[src/rtl/logic_seq_pkg.sv]
// rtl/logic_seq_pkg.sv - shared types and constants for the logic operand sequencer
//
// Purpose: FSM state encoding, opcode values and frame length used by
//          logic_operand_sequencer and its environment.
// Ports:   none (package).

package logic_seq_pkg;

   typedef enum logic [2:0] {
      ST_IDLE = 3'd0,
      ST_A_LO = 3'd1,
      ST_A_HI = 3'd2,
      ST_B_LO = 3'd3,
      ST_B_HI = 3'd4,
      ST_EXEC = 3'd5,
      ST_CAPT = 3'd6,
      ST_OUT  = 3'd7
   } state_t;

   localparam logic [7:0] OP_OR     = 8'h00;
   localparam logic [7:0] OP_NOR    = 8'h01;
   localparam int         FRAME_LEN = 5;

   // True for the states that accept a frame byte.
   function automatic logic is_loading(input state_t s);
      return (s == ST_IDLE) || (s == ST_A_LO) || (s == ST_A_HI) ||
             (s == ST_B_LO) || (s == ST_B_HI);
   endfunction

endpackage

[src/rtl/logic_operand_sequencer.sv]
// rtl/logic_operand_sequencer.sv - byte-framed operand loader and OR/NOR result sequencer
//
// Purpose: collects a 5-byte frame (opcode, A lo/hi, B lo/hi), drives the
//          operands to external OR/NOR units, waits for the registered OR
//          unit, captures the selected result and holds it until accepted.
// Ports:
//   clk         rising-edge clock
//   rst_n       asynchronous active-low reset
//   in_data     command/operand byte
//   in_valid    in_data valid
//   in_ready    byte accepted when in_valid & in_ready
//   a, b        operands to the OR/NOR units
//   or_result   registered OR unit output (one-clock latency)
//   nor_result  combinational NOR unit output
//   res_data    captured result
//   res_valid   res_data valid, held until accepted
//   res_ready   consumer accepts when res_valid & res_ready
//   err         high with res_data when the opcode was illegal
//   busy        high whenever the FSM is not in IDLE

module logic_operand_sequencer
   import logic_seq_pkg::*;
(
   input  logic        clk,
   input  logic        rst_n,
   input  logic [7:0]  in_data,
   input  logic        in_valid,
   output logic        in_ready,
   output logic [15:0] a,
   output logic [15:0] b,
   input  logic [15:0] or_result,
   input  logic [15:0] nor_result,
   output logic [15:0] res_data,
   output logic        res_valid,
   input  logic        res_ready,
   output logic        err,
   output logic        busy
);

   state_t      r_state;
   logic [7:0]  r_op;
   logic [15:0] r_a;
   logic [15:0] r_b;
   logic [15:0] r_res_data;
   logic        r_res_valid;
   logic        r_err;
   logic        r_busy;
   logic        r_in_ready;

   logic        w_in_xfer;
   logic        w_res_xfer;

   assign w_in_xfer  = in_valid & r_in_ready;
   assign w_res_xfer = r_res_valid & res_ready;

   // Single FSM; every output is a register updated alongside the state.
   // in_ready is registered so it is low throughout reset and first rises
   // on the edge after release, and so it only reopens one cycle after a
   // result transfer.
   always_ff @(posedge clk or negedge rst_n) begin
      if (!rst_n) begin
         r_state     <= ST_IDLE;
         r_op        <= 8'h00;
         r_a         <= 16'h0000;
         r_b         <= 16'h0000;
         r_res_data  <= 16'h0000;
         r_res_valid <= 1'b0;
         r_err       <= 1'b0;
         r_busy      <= 1'b0;
         r_in_ready  <= 1'b0;
      end else begin
         case (r_state)
            ST_IDLE: begin
               r_in_ready <= 1'b1;
               if (w_in_xfer) begin
                  r_op    <= in_data;
                  r_busy  <= 1'b1;
                  r_state <= ST_A_LO;
               end
            end
            ST_A_LO: begin
               if (w_in_xfer) begin
                  r_a[7:0] <= in_data;
                  r_state  <= ST_A_HI;
               end
            end
            ST_A_HI: begin
               if (w_in_xfer) begin
                  r_a[15:8] <= in_data;
                  r_state   <= ST_B_LO;
               end
            end
            ST_B_LO: begin
               if (w_in_xfer) begin
                  r_b[7:0] <= in_data;
                  r_state  <= ST_B_HI;
               end
            end
            ST_B_HI: begin
               if (w_in_xfer) begin
                  r_b[15:8]  <= in_data;
                  r_in_ready <= 1'b0;
                  r_state    <= ST_EXEC;
               end
            end
            // One idle cycle so the registered OR unit sees the final operands;
            // taken for every opcode to keep result latency uniform.
            ST_EXEC: begin
               r_state <= ST_CAPT;
            end
            ST_CAPT: begin
               if (r_op == OP_OR) begin
                  r_res_data <= or_result;
                  r_err      <= 1'b0;
               end else if (r_op == OP_NOR) begin
                  r_res_data <= nor_result;
                  r_err      <= 1'b0;
               end else begin
                  r_res_data <= 16'h0000;
                  r_err      <= 1'b1;
               end
               r_res_valid <= 1'b1;
               r_state     <= ST_OUT;
            end
            ST_OUT: begin
               if (w_res_xfer) begin
                  r_res_valid <= 1'b0;
                  r_busy      <= 1'b0;
                  r_in_ready  <= 1'b1;
                  r_state     <= ST_IDLE;
               end
            end
            default: begin
               r_state <= ST_IDLE;
            end
         endcase
      end
   end

   assign in_ready  = r_in_ready;
   assign a         = r_a;
   assign b         = r_b;
   assign res_data  = r_res_data;
   assign res_valid = r_res_valid;
   assign err       = r_err;
   assign busy      = r_busy;

endmodule

[config.mk]
export PLATFORM = ihp-sg13g2
export DESIGN_NAME = logic_operand_sequencer
export DESIGN_NICKNAME = d
export VERILOG_FILES = /design/src/rtl/logic_seq_pkg.sv /design/src/rtl/logic_operand_sequencer.sv
export SDC_FILE = /design/constraint.sdc
export NUM_CORES = 1
export LEC_CHECK = 0
export BUFFER_PORTS_ARGS = -buffer_cell sg13g2_buf_2
export CAP_MARGIN = 15
export CORE_UTILIZATION = 46
export DETAILED_ROUTE_END_ITERATION = 10
export GPL_TIMING_DRIVEN = 0
export PLACE_DENSITY = 0.82
export SLEW_MARGIN = 25
export SYNTH_ARGS = -nofsm -noshare
export SYNTH_HDL_FRONTEND = slang
export SYNTH_SLANG_ARGS = --single-unit
export TNS_END_PERCENT = 30
[constraint.sdc]
create_clock -name clk -period 1 [get_ports clk]
set_input_delay 0.15 -clock clk [delete_from_list [all_inputs] [get_ports clk]]
set_output_delay 0.15 -clock clk [all_outputs]
set_load 0.005 [all_outputs]
== After elaboration in Yosys (flattened, before gate mapping) ==
Index checks and enable logic that the tools add are counted.
Storage, ports and cells
  flip-flop bits (word level): 63
  input port bits: 44
  output and inout bits: 52
  word-level logic and storage cells: 59
Operators by class
  equal/unequal tests: 14
  multiplexer cells: 18
  bitwise logic cells: 2
  reductions and logical operators: 14
Operator list (number)
  two-way mux 16 bit: 2
  case mux 3 bit (8 select lines): 1
  two-way mux 3 bit: 6
  equality test 3 bit, second input constant: 4
  inequality test 2 bit, second input constant: 6
  AND reduction 2 bit: 6
  equality test 8 x 1 -> 1 bit, second input constant: 1
  zero test 8 bit: 1
  equality test 3 x 2 -> 1 bit, second input constant: 2
  two-way mux 1 bit: 6
  AND reduction 3 bit: 2
  AND reduction 6 bit: 1
  case mux 1 bit (2 select lines): 2
  nonzero test 2 bit: 2
  equality test 3 x 1 -> 1 bit, second input constant: 1
  zero test 3 bit: 1
  case mux 1 bit (3 select lines): 1
  nonzero test 3 bit: 1
  bitwise AND 1 bit: 2

== Depth between registers and ports, before layout ==
Gate-level depths: netlist (run 1).
  depth after elaboration: 3
  mapped depth: 6
  depth with buffers taken out: 3

== Least setup slack after synthesis (run 1) ==
OpenSTA, ideal clock, no wires.
  path kind: register to register
  start: register r_in_ready (netlist: in_ready)
  end: register r_a[0] (netlist: a[0])
  setup time: 0.122 ns
  arrival time: 0.854 ns
  required time: 0.878 ns
  slack: 0.025 ns
  stages on the path, launching flop included: 5
  buffers on the path: 1
  period minus slack after synthesis: 0.975 ns
  cells stage by stage: dfrbpq_1 -> nand3b_1 -> buf_4 -> nor3_2 -> mux2_1
Between the ends
  word-level cells in the longest chain between the ends: 2
RTL lines
  start, declared: RTL line logic_operand_sequencer.sv:48  | logic r_in_ready;
  start signal, assigned: RTL line logic_operand_sequencer.sv:70  | r_in_ready <= 1'b0;
  start signal, assigned: RTL line logic_operand_sequencer.sv:74  | r_in_ready <= 1'b1;
  start signal, assigned: RTL line logic_operand_sequencer.sv:102  | r_in_ready <= 1'b0;
  bitwise AND 1 bit: RTL line logic_operand_sequencer.sv:53  | assign w_in_xfer = in_valid & r_in_ready;
  AND reduction 2 bit (no source line)
  end signal, assigned: RTL line logic_operand_sequencer.sv:83  | r_a[7:0] <= in_data;
  end, declared: RTL line logic_operand_sequencer.sv:42  | logic [15:0] r_a;
Every way passes these cells.
A chain may end at the register's enable or synchronous reset.

== Worst setup path in the final report (run 1) ==
  start: register r_state[1]
  end: register r_b[13] (netlist: b[13])
Between the ends
  word-level cells in the longest chain between the ends: 2
RTL lines
  start, declared: RTL line logic_operand_sequencer.sv:40  | state_t r_state;
  start signal, assigned: RTL line logic_operand_sequencer.sv:62  | r_state <= ST_IDLE;
  start signal, assigned: RTL line logic_operand_sequencer.sv:78  | r_state <= ST_A_LO;
  start signal, assigned: RTL line logic_operand_sequencer.sv:84  | r_state <= ST_A_HI;
  equality test 3 bit: RTL line logic_operand_sequencer.sv:72  | case (r_state)
  AND reduction 2 bit (no source line)
  end signal, assigned: RTL line logic_operand_sequencer.sv:101  | r_b[15:8] <= in_data;
  end, declared: RTL line logic_operand_sequencer.sv:43  | logic [15:0] r_b;
Every way passes these cells.

==> parameters.txt, run 1 <==
Parameter                              Value

Setup path
  Worst EP required ... 1.21 ns
  Critical Path Slowest Stage Cell ... dfrbpq_2
  CP cell instances ... buf_8 > buf_16 > or2_2 > nor2_2 > buf_8 > mux2_1
  Critical Path Max Stage Delay ... 0.19 ns
  Type of the setup path with the least slack ... flip-flop to flip-flop
  Critical-path maximum fanout ... 8
  Reg-to-Reg Start ... r_state[1]
  Critical path startpoint category ... flip-flop
  RR Endpoint ... b[13]
  Worst EP arrival ... 1.20 ns
  Cell repeated most along the worst path ... buf_8
  Critical Path End Type ... flip-flop
  Reg-to-reg slack, setup ... 0.01 ns
  Number of cells on the worst reg-to-reg path ... 6

CTS
  Clock transition at path regs ... 0.03 ns
  Clock latency on the worst-skew pair ... 0.33 ns
  Number of clock sinks seen by CTS ... 63
  CTS buffer count ... 17
  CTS Root Cell ... buf_4
  CTS H-tree depth ... 4
  Quantity of hold-fixing buffers added after cts ... 0
  CTS tree ... done
  Clock tree buffer depth ... 2

Pwr
  Total chip power ... roughly 0.011 W
  LEAKAGE ... 298.1 nW
  Internal power of the cells ... just over 0.008 W
  IR Drop Worst-Case VDD ... 11.52 mV
  Sw frac ... 0.2287
  Sequential share of power ... 0.510
  Logic pwr share ... 0.314
  Clock group share of total power ... 0.176
  Total power density per cell area ... 1572 mW/mm^2
  Switching power total ... 0.002466 W

Detailed routing
  DRC violation count after routing ... 0
  Number of iterations in the first detailed-routing pass ... 4
  Vias per Instance ... roughly 6.0
  Wire length reported by the detailed router ... 11160 um
  Wirelength per Cell ... 30.65 um
  Count of nets left with antenna violations after detail routing ... 0
  Metal2 layer wirelength in the final routing ... 6506 um
  1st-iter DRT viols ... around 120
  Metal4 WL post-DR ... 214 um
  Top layer used by detailed routing ... Metal4
  Routed Metal3 length ... 4438 um
  Total vias in the final route ... 2166

Cells and area
  Fillcell total ... between 500 and 600
  ANT cells ... 0
  Register cell area after layout ... 0.003092 mm^2
  Core utilization of the finished layout ... 0.6424
  Final design area excluding fillers ... 0.006860 mm^2
  Net count reported at finish ... roughly 410
  Layout cell share with drive strength beyond 1 ... 0.4231
  Synthesis-to-finish area growth ... 35.37%
  Multi-input combinational cell area ... 0.001825 mm^2

Logic synthesis
  Post-synth net total ... 265
  Area fraction in and, or, nand and nor cells after synthesis ... 0.1045
  Number of instances in the synthesized netlist ... about 220
  Avg Synthesized Cell Area ... 22.93 um^2
  Main combinational cell family by area after synthesis ... multiplexers
  Multiplexer area fraction after synthesis ... 0.2005
  Cell area after synthesis ... around 0.0051 mm^2
  Synthesis warning total ... 1
  Xor-xnor portion of the synthesized cell area ... 0
  Register bit total from synthesis ... 63
  Area fraction in compound gates after synthesis ... 0.05335
  Seq/Total Area, Yosys ... 0.6090
  Count of cell types in the netlist ... 22

Floorplanning
  Vertical die dimension ... 140.0 um
  Rows ... 27
  Tapcell Cnt ... 0
  Area of the core ... about 0.011 mm^2
  Initial cell density of the core ... 0.4745
  Num ports ... 96
  Overall die width ... 140.0 um
  Die outline area ... 0.01959 mm^2

Run status
  Violated checks ... max-fanout violations
  Run status ... finished with violations

Global routing
  Pin count of the biggest net entering global routing ... 17
  Total routing usage reported by global routing ... 0.07876
  Vias in the first global route ... 2292
  Total grt overflow ... 0
  First-pass GRT wire length ... between 15000 and 20000 um
  Initial antenna violation count ... 0

Placement
  Routability cong. ... 0.4925
  Count of input and output buffers ... 95
  Worst slack after detailed placement ... -0.2992 ns
  Placed Instance Area ... 0.006075 mm^2
  DP HPWL ... 8254 um

Min path
  Hold path startpoint ... in_data[4]
  Min-Delay Path Depth ... 2
  Worst min-delay path class ... input pin to flip-flop
  Hold endpoint ... b[4]

STA
  Post-layout minimum cycle time ... 0.9865 ns
  Final-report hold violation count ... 0
  Setup repair after global routing missed its margin ... true
  Sum of negative setup slack ... 0 ns
  Ratio of final minimum period to clock period ... 0.9865
  Max Slew Vio Count ... 0
  Total of endpoints with negative setup slack in the final report ... 0
  Worst setup slack after layout ... 0.01352 ns
  Slew HR ... 0.9020
  Achievable frequency ... 1.014 GHz
  Max-fanout violation count ... 1
  Pin slew with the least headroom to its limit ... around 0.25 ns
  Setup skew after layout ... 0.003008 ns

Run
  Max-cap check violation count ... 0
## how the worst max path moves through the flow
| stage | startpoint | to | slack [ns] | cells after the start |
|---|---|---|---|---|
| 2_1_floorplan | in_ready | a[0] | 0.02 | 4 |
| 3_3_place_gp | in_ready | a[3] | -0.22 | 4 |
| 3_5_place_dp | r_state[0] | a[1] | -0.30 | 5 |
| 4_1_cts | r_state[1] | b[13] | -0.11 | 5 |
| 5_1_grt | r_state[1] | b[13] | -0.01 | 6 |
| 6_report | r_state[1] | b[13] | 0.01 | 6 |
## final cells by class
cell class,instances,share of cell area
Sequential cell,63,0.4507
Clock inverter,1,0.0007934
Inverter,5,0.004232
Buffer,11,0.02698
Clock buffer,17,0.05713
Timing Repair Buffer,126,0.1941
Multi-Input combinational cell,141,0.2661
## timing repair
action                     CTS  global route
resized for setup           18            24
pin swaps                    6             9
setup endpoints to repair   56            47
setup buffers                8             3
## synth_stat cells
| library cell | number | area (um^2) |
|---|---|---|
| nand2_1 | 20 | 145.2 |
| a21oi_1 | 7 | 63.50 |
| mux2_1 | 56 | 1016 |
| a21o_1 | 3 | 38.10 |
| nor2_2 | 3 | 32.66 |
| nor2b_1 | 1 | 9.072 |
| buf_8 | 1 | 23.59 |
| buf_2 | 7 | 63.50 |
| or3_1 | 1 | 12.70 |
| nand3b_1 | 2 | 25.40 |
| buf_1 | 1 | 7.258 |
| nor2_1 | 3 | 21.77 |
| buf_4 | 3 | 43.55 |
| nand3_1 | 19 | 172.4 |
| nand4_1 | 2 | 21.77 |
| nor4_2 | 1 | 21.77 |
| nor3_2 | 3 | 48.99 |
| o21ai_1 | 17 | 154.2 |
| or2_1 | 2 | 18.14 |
| inv_1 | 5 | 27.22 |
| dfrbpq_1 | 63 | 3086 |
| a221oi_1 | 1 | 14.52 |
## through the flow
stage               cells  hold slack, ns
floorplan             221          0.2470
global placement      316          0.2722
detailed placement    336          0.2754
CTS                   361         0.03239
global route          364         0.02280
finish                364         0.03883
## power groups by stage
| stage | clock [W] | combinational, W | sequential (W) |
|---|---|---|---|
| 6_report | 0.00190 | 0.00339 | 0.00550 |
| 5_1_grt | 0.00204 | 0.00367 | 0.00562 |
| 4_1_cts | 0.00192 | 0.00310 | 0.00550 |
| 3_5_place_dp | 0 | 0.00288 | 0.00552 |
| 3_3_place_gp | 0 | 0.00271 | 0.00549 |
| 2_1_floorplan | 0 | 0.00156 | 0.00546 |
## placed cells by master (no fill, tap or decap), drive strengths merged
cell	netlist	final
buf	12	154
dfrbpq	63	63
mux2	56	56
nand2	20	20
nand3	19	19
o21ai	17	17
a21oi	7	7
inv	5	6
nor2	6	6
nor3	3	3
a21o	3	3
nand3b	2	2
nand4	2	2
or2	2	2
nor4	1	1
a221oi	1	1
nor2b	1	1
or3	1	1
## flip-flops by register name, summed over array words and instances (netlist names)
signal / count
busy: 1
r_state: 3
res_valid: 1
b: 16
in_ready: 1
a: 16
err: 1
res_data: 16
r_op: 8
## worst max-delay path, delay by kind of cell (launching register included)
kind / cells / cell delay (ns)
buf+inv: 3 / 0.26
flops: 1 / 0.19
mux: 1 / 0.17
simple gates: 2 / 0.24
## cells by family after synthesis
family,after synthesis
buf+inv,17
simple gates,57
mux,56
compound gates,28
flops,63
## per-layer routing
| metal | vias up | GRT usage |
|---|---|---|
| Metal3 | 48 | 0.1105 |
| Metal1 | 1122 | - |
| Metal5 | - | 0 |
| Metal2 | 996 | 0.2180 |
| Metal4 | 0 | 0 |
Power figures use the tool's default switching activity.
==> run 2: changes to the inputs <==
--- a/config.mk
+++ b/config.mk
@@ -7,6 +7,7 @@
 export LEC_CHECK = 0
 export BUFFER_PORTS_ARGS = -buffer_cell sg13g2_buf_2
 export CAP_MARGIN = 15
+export CORE_MARGIN = 25
 export CORE_UTILIZATION = 46
 export DETAILED_ROUTE_END_ITERATION = 10
 export GPL_TIMING_DRIVEN = 0
==> run 2 against run 1 <==
The flow still finishes with violations (max-fanout violations); maximum frequency up 1.8%; worst setup slack better by 0.017 ns; largest cell class unchanged; first-iteration DRC count up 20%; clock skew down 0.00059 ns; via count up 0.18%; register-to-register slack better by 0.02 ns.
==> parameters.txt, run 2 (synthesized netlist as in run 1, its figures left out) <==
Parameter                              Value

Global routing
  First-pass GRT wire length ... 17470 um
  Vias in the first global route ... approximately 2300
  Initial antenna violation count ... 0
  Total grt overflow ... 0
  Pin count of the biggest net entering global routing ... 17
  Total routing usage reported by global routing ... 0.06779

STA
  Setup repair after global routing missed its margin ... true
  Total of endpoints with negative setup slack in the final report ... 0
  Setup skew after layout ... 0.002417 ns
  Achievable frequency ... 1.032 GHz
  Slew HR ... 0.9005
  Ratio of final minimum period to clock period ... 0.9693
  Final-report hold violation count ... 0
  Worst setup slack after layout ... around 0.03 ns
  Pin slew with the least headroom to its limit ... ~0.25 ns
  Post-layout minimum cycle time ... 0.9693 ns
  Max-fanout violation count ... 1
  Max Slew Vio Count ... 0

Floorplanning
  Die outline area ... 0.02401 mm^2
  Vertical die dimension ... 155.0 um
  Area of the core ... about 0.011 mm^2
  Rows ... 27
  Tapcell Cnt ... 0
  Num ports ... 96
  Initial cell density of the core ... 0.4767
  Overall die width ... 155.0 um

Cells and area
  Core utilization of the finished layout ... 0.6510
  Final design area excluding fillers ... 0.006920 mm^2
  Net count reported at finish ... 420
  Layout cell share with drive strength beyond 1 ... 0.4080
  Number of non-filler instances in the completed layout ... between 300 and 400
  ANT cells ... 0
  Commonest non-fill, non-tap cell in the layout ... buf_2
  Synthesis-to-finish area growth ... 36.56%
  Highest-count cells in the layout ignoring fill and taps ... 101 x buf_2, 58 x dfrbpq_1, 56 x mux2_1

Setup path
  Reg-to-Reg Start ... r_state[1]
  Type of the setup path with the least slack ... flip-flop to flip-flop
  Worst EP arrival ... 1.17 ns
  Critical-path maximum fanout ... 7
  Reg-to-reg slack, setup ... between 0.03 and 0.04 ns
  Worst setup path start ... r_state[1]
  Critical path startpoint category ... flip-flop
  Critical Path End Type ... flip-flop
  Worst EP required ... ~1.2 ns

Detailed routing
  Routed Metal3 length ... ~4800 um
  Number of iterations in the first detailed-routing pass ... 4
  Vias per Instance ... a little under 6
  Metal2 layer wirelength in the final routing ... about 7000 um
  Total vias in the final route ... 2170
  Metal4 WL post-DR ... 162 um
  Top layer used by detailed routing ... Metal4
  1st-iter DRT viols ... between 100 and 150
  DRC violation count after routing ... 0
  Count of nets left with antenna violations after detail routing ... 0
  Wire length reported by the detailed router ... 11990 um
  Wirelength per Cell ... 31.97 um

Pwr
  Total chip power ... 0.01090 W
  IR Drop Worst-Case VDD ... approximately 14 mV
  Total power density per cell area ... ~1600 mW/mm^2
  LEAKAGE ... 290.6 nW

Placement
  DP HPWL ... 9155 um
  Count of input and output buffers ... 95
  Worst slack after detailed placement ... -0.3046 ns
  Cell Count Post-Placement ... ~340
  Placed Instance Area ... a little over 0.006 mm^2
  Routability cong. ... 0.5541

Run status
  Violated checks ... max-fanout violations
  Run status ... finished with violations

CTS
  CTS buffer count ... 17
  Number of clock sinks seen by CTS ... 63
  Clock tree buffer depth ... 2
  CTS Root Cell ... buf_4
  CTS tree ... done
  Quantity of hold-fixing buffers added after cts ... 0
  CTS H-tree depth ... 4
  Clock transition at path regs ... 0.03 ns
  Clock latency on the worst-skew pair ... 0.32 ns

Run
  Max-cap check violation count ... 0

Min path
  Worst min-delay path class ... input pin to flip-flop
  Hold path startpoint ... in_data[5]
==> run 2: routing by layer <==
metal | GRT usage | vias to the layer above
Metal4 | 0 | 0
Metal5 | 0 | -
Metal1 | - | 1148
Metal3 | 0.09572 | 38
Metal2 | 0.1861 | 984
==> run 2: area by class of cell <==
class                      count  area [um^2]
fill                         505         3710
sequential                    63         3095
multi-input combinational    141         1823
timing repair buffer         137         1417
clock buffer                  17        391.9
buffer                        11        159.7
inverter                       5        27.22
clock inverter                 1        5.443
==> run 2: repair_timing <==
item | in CTS | in global routing
pin swaps | 8 | 10
cloned | 0 | 0
endpoints found under the setup margin | 58 | 48
gates resized for setup | 22 | 19
setup buffers | 12 | 9
endpoints found under the hold margin | 0 | 0
==> run 2: worst max-delay path, cell delays in order (launching register included) <==
cell      delay, ns
dfrbpq_2       0.19
buf_8          0.08
buf_16         0.07
or2_1          0.14
nor2_2         0.10
buf_8          0.11
mux2_1         0.16
==> run 2: final timing paths <==
check / to / cells after the start
min in group asynchronous: res_data[1] / 3
worst min-delay path: a[5] / 2
max in group asynchronous: res_data[5] / 5
worst max-delay path: b[11] / 6
worst min register to register: res_data[2] / 2
worst max register to register: b[11] / 6
==> run 2: power breakdown <==
group | switching [W] | total, W | internal, W
logic | 0.00143 | 0.00349 | 0.00206
clock network | 0.000678 | 0.00188 | 0.00120
registers | 0.000431 | 0.00553 | 0.00509
==> run 2: through the flow <==
stage | TNS (ns) | hold WS [ns]
2_1_floorplan | 0 | 0.2470
3_3_place_gp | -11.62 | 0.2714
6_report | 0 | 0.04880
4_1_cts | 0 | 0.03899
3_5_place_dp | -15.00 | 0.2747
5_1_grt | -0.2250 | 0.03469
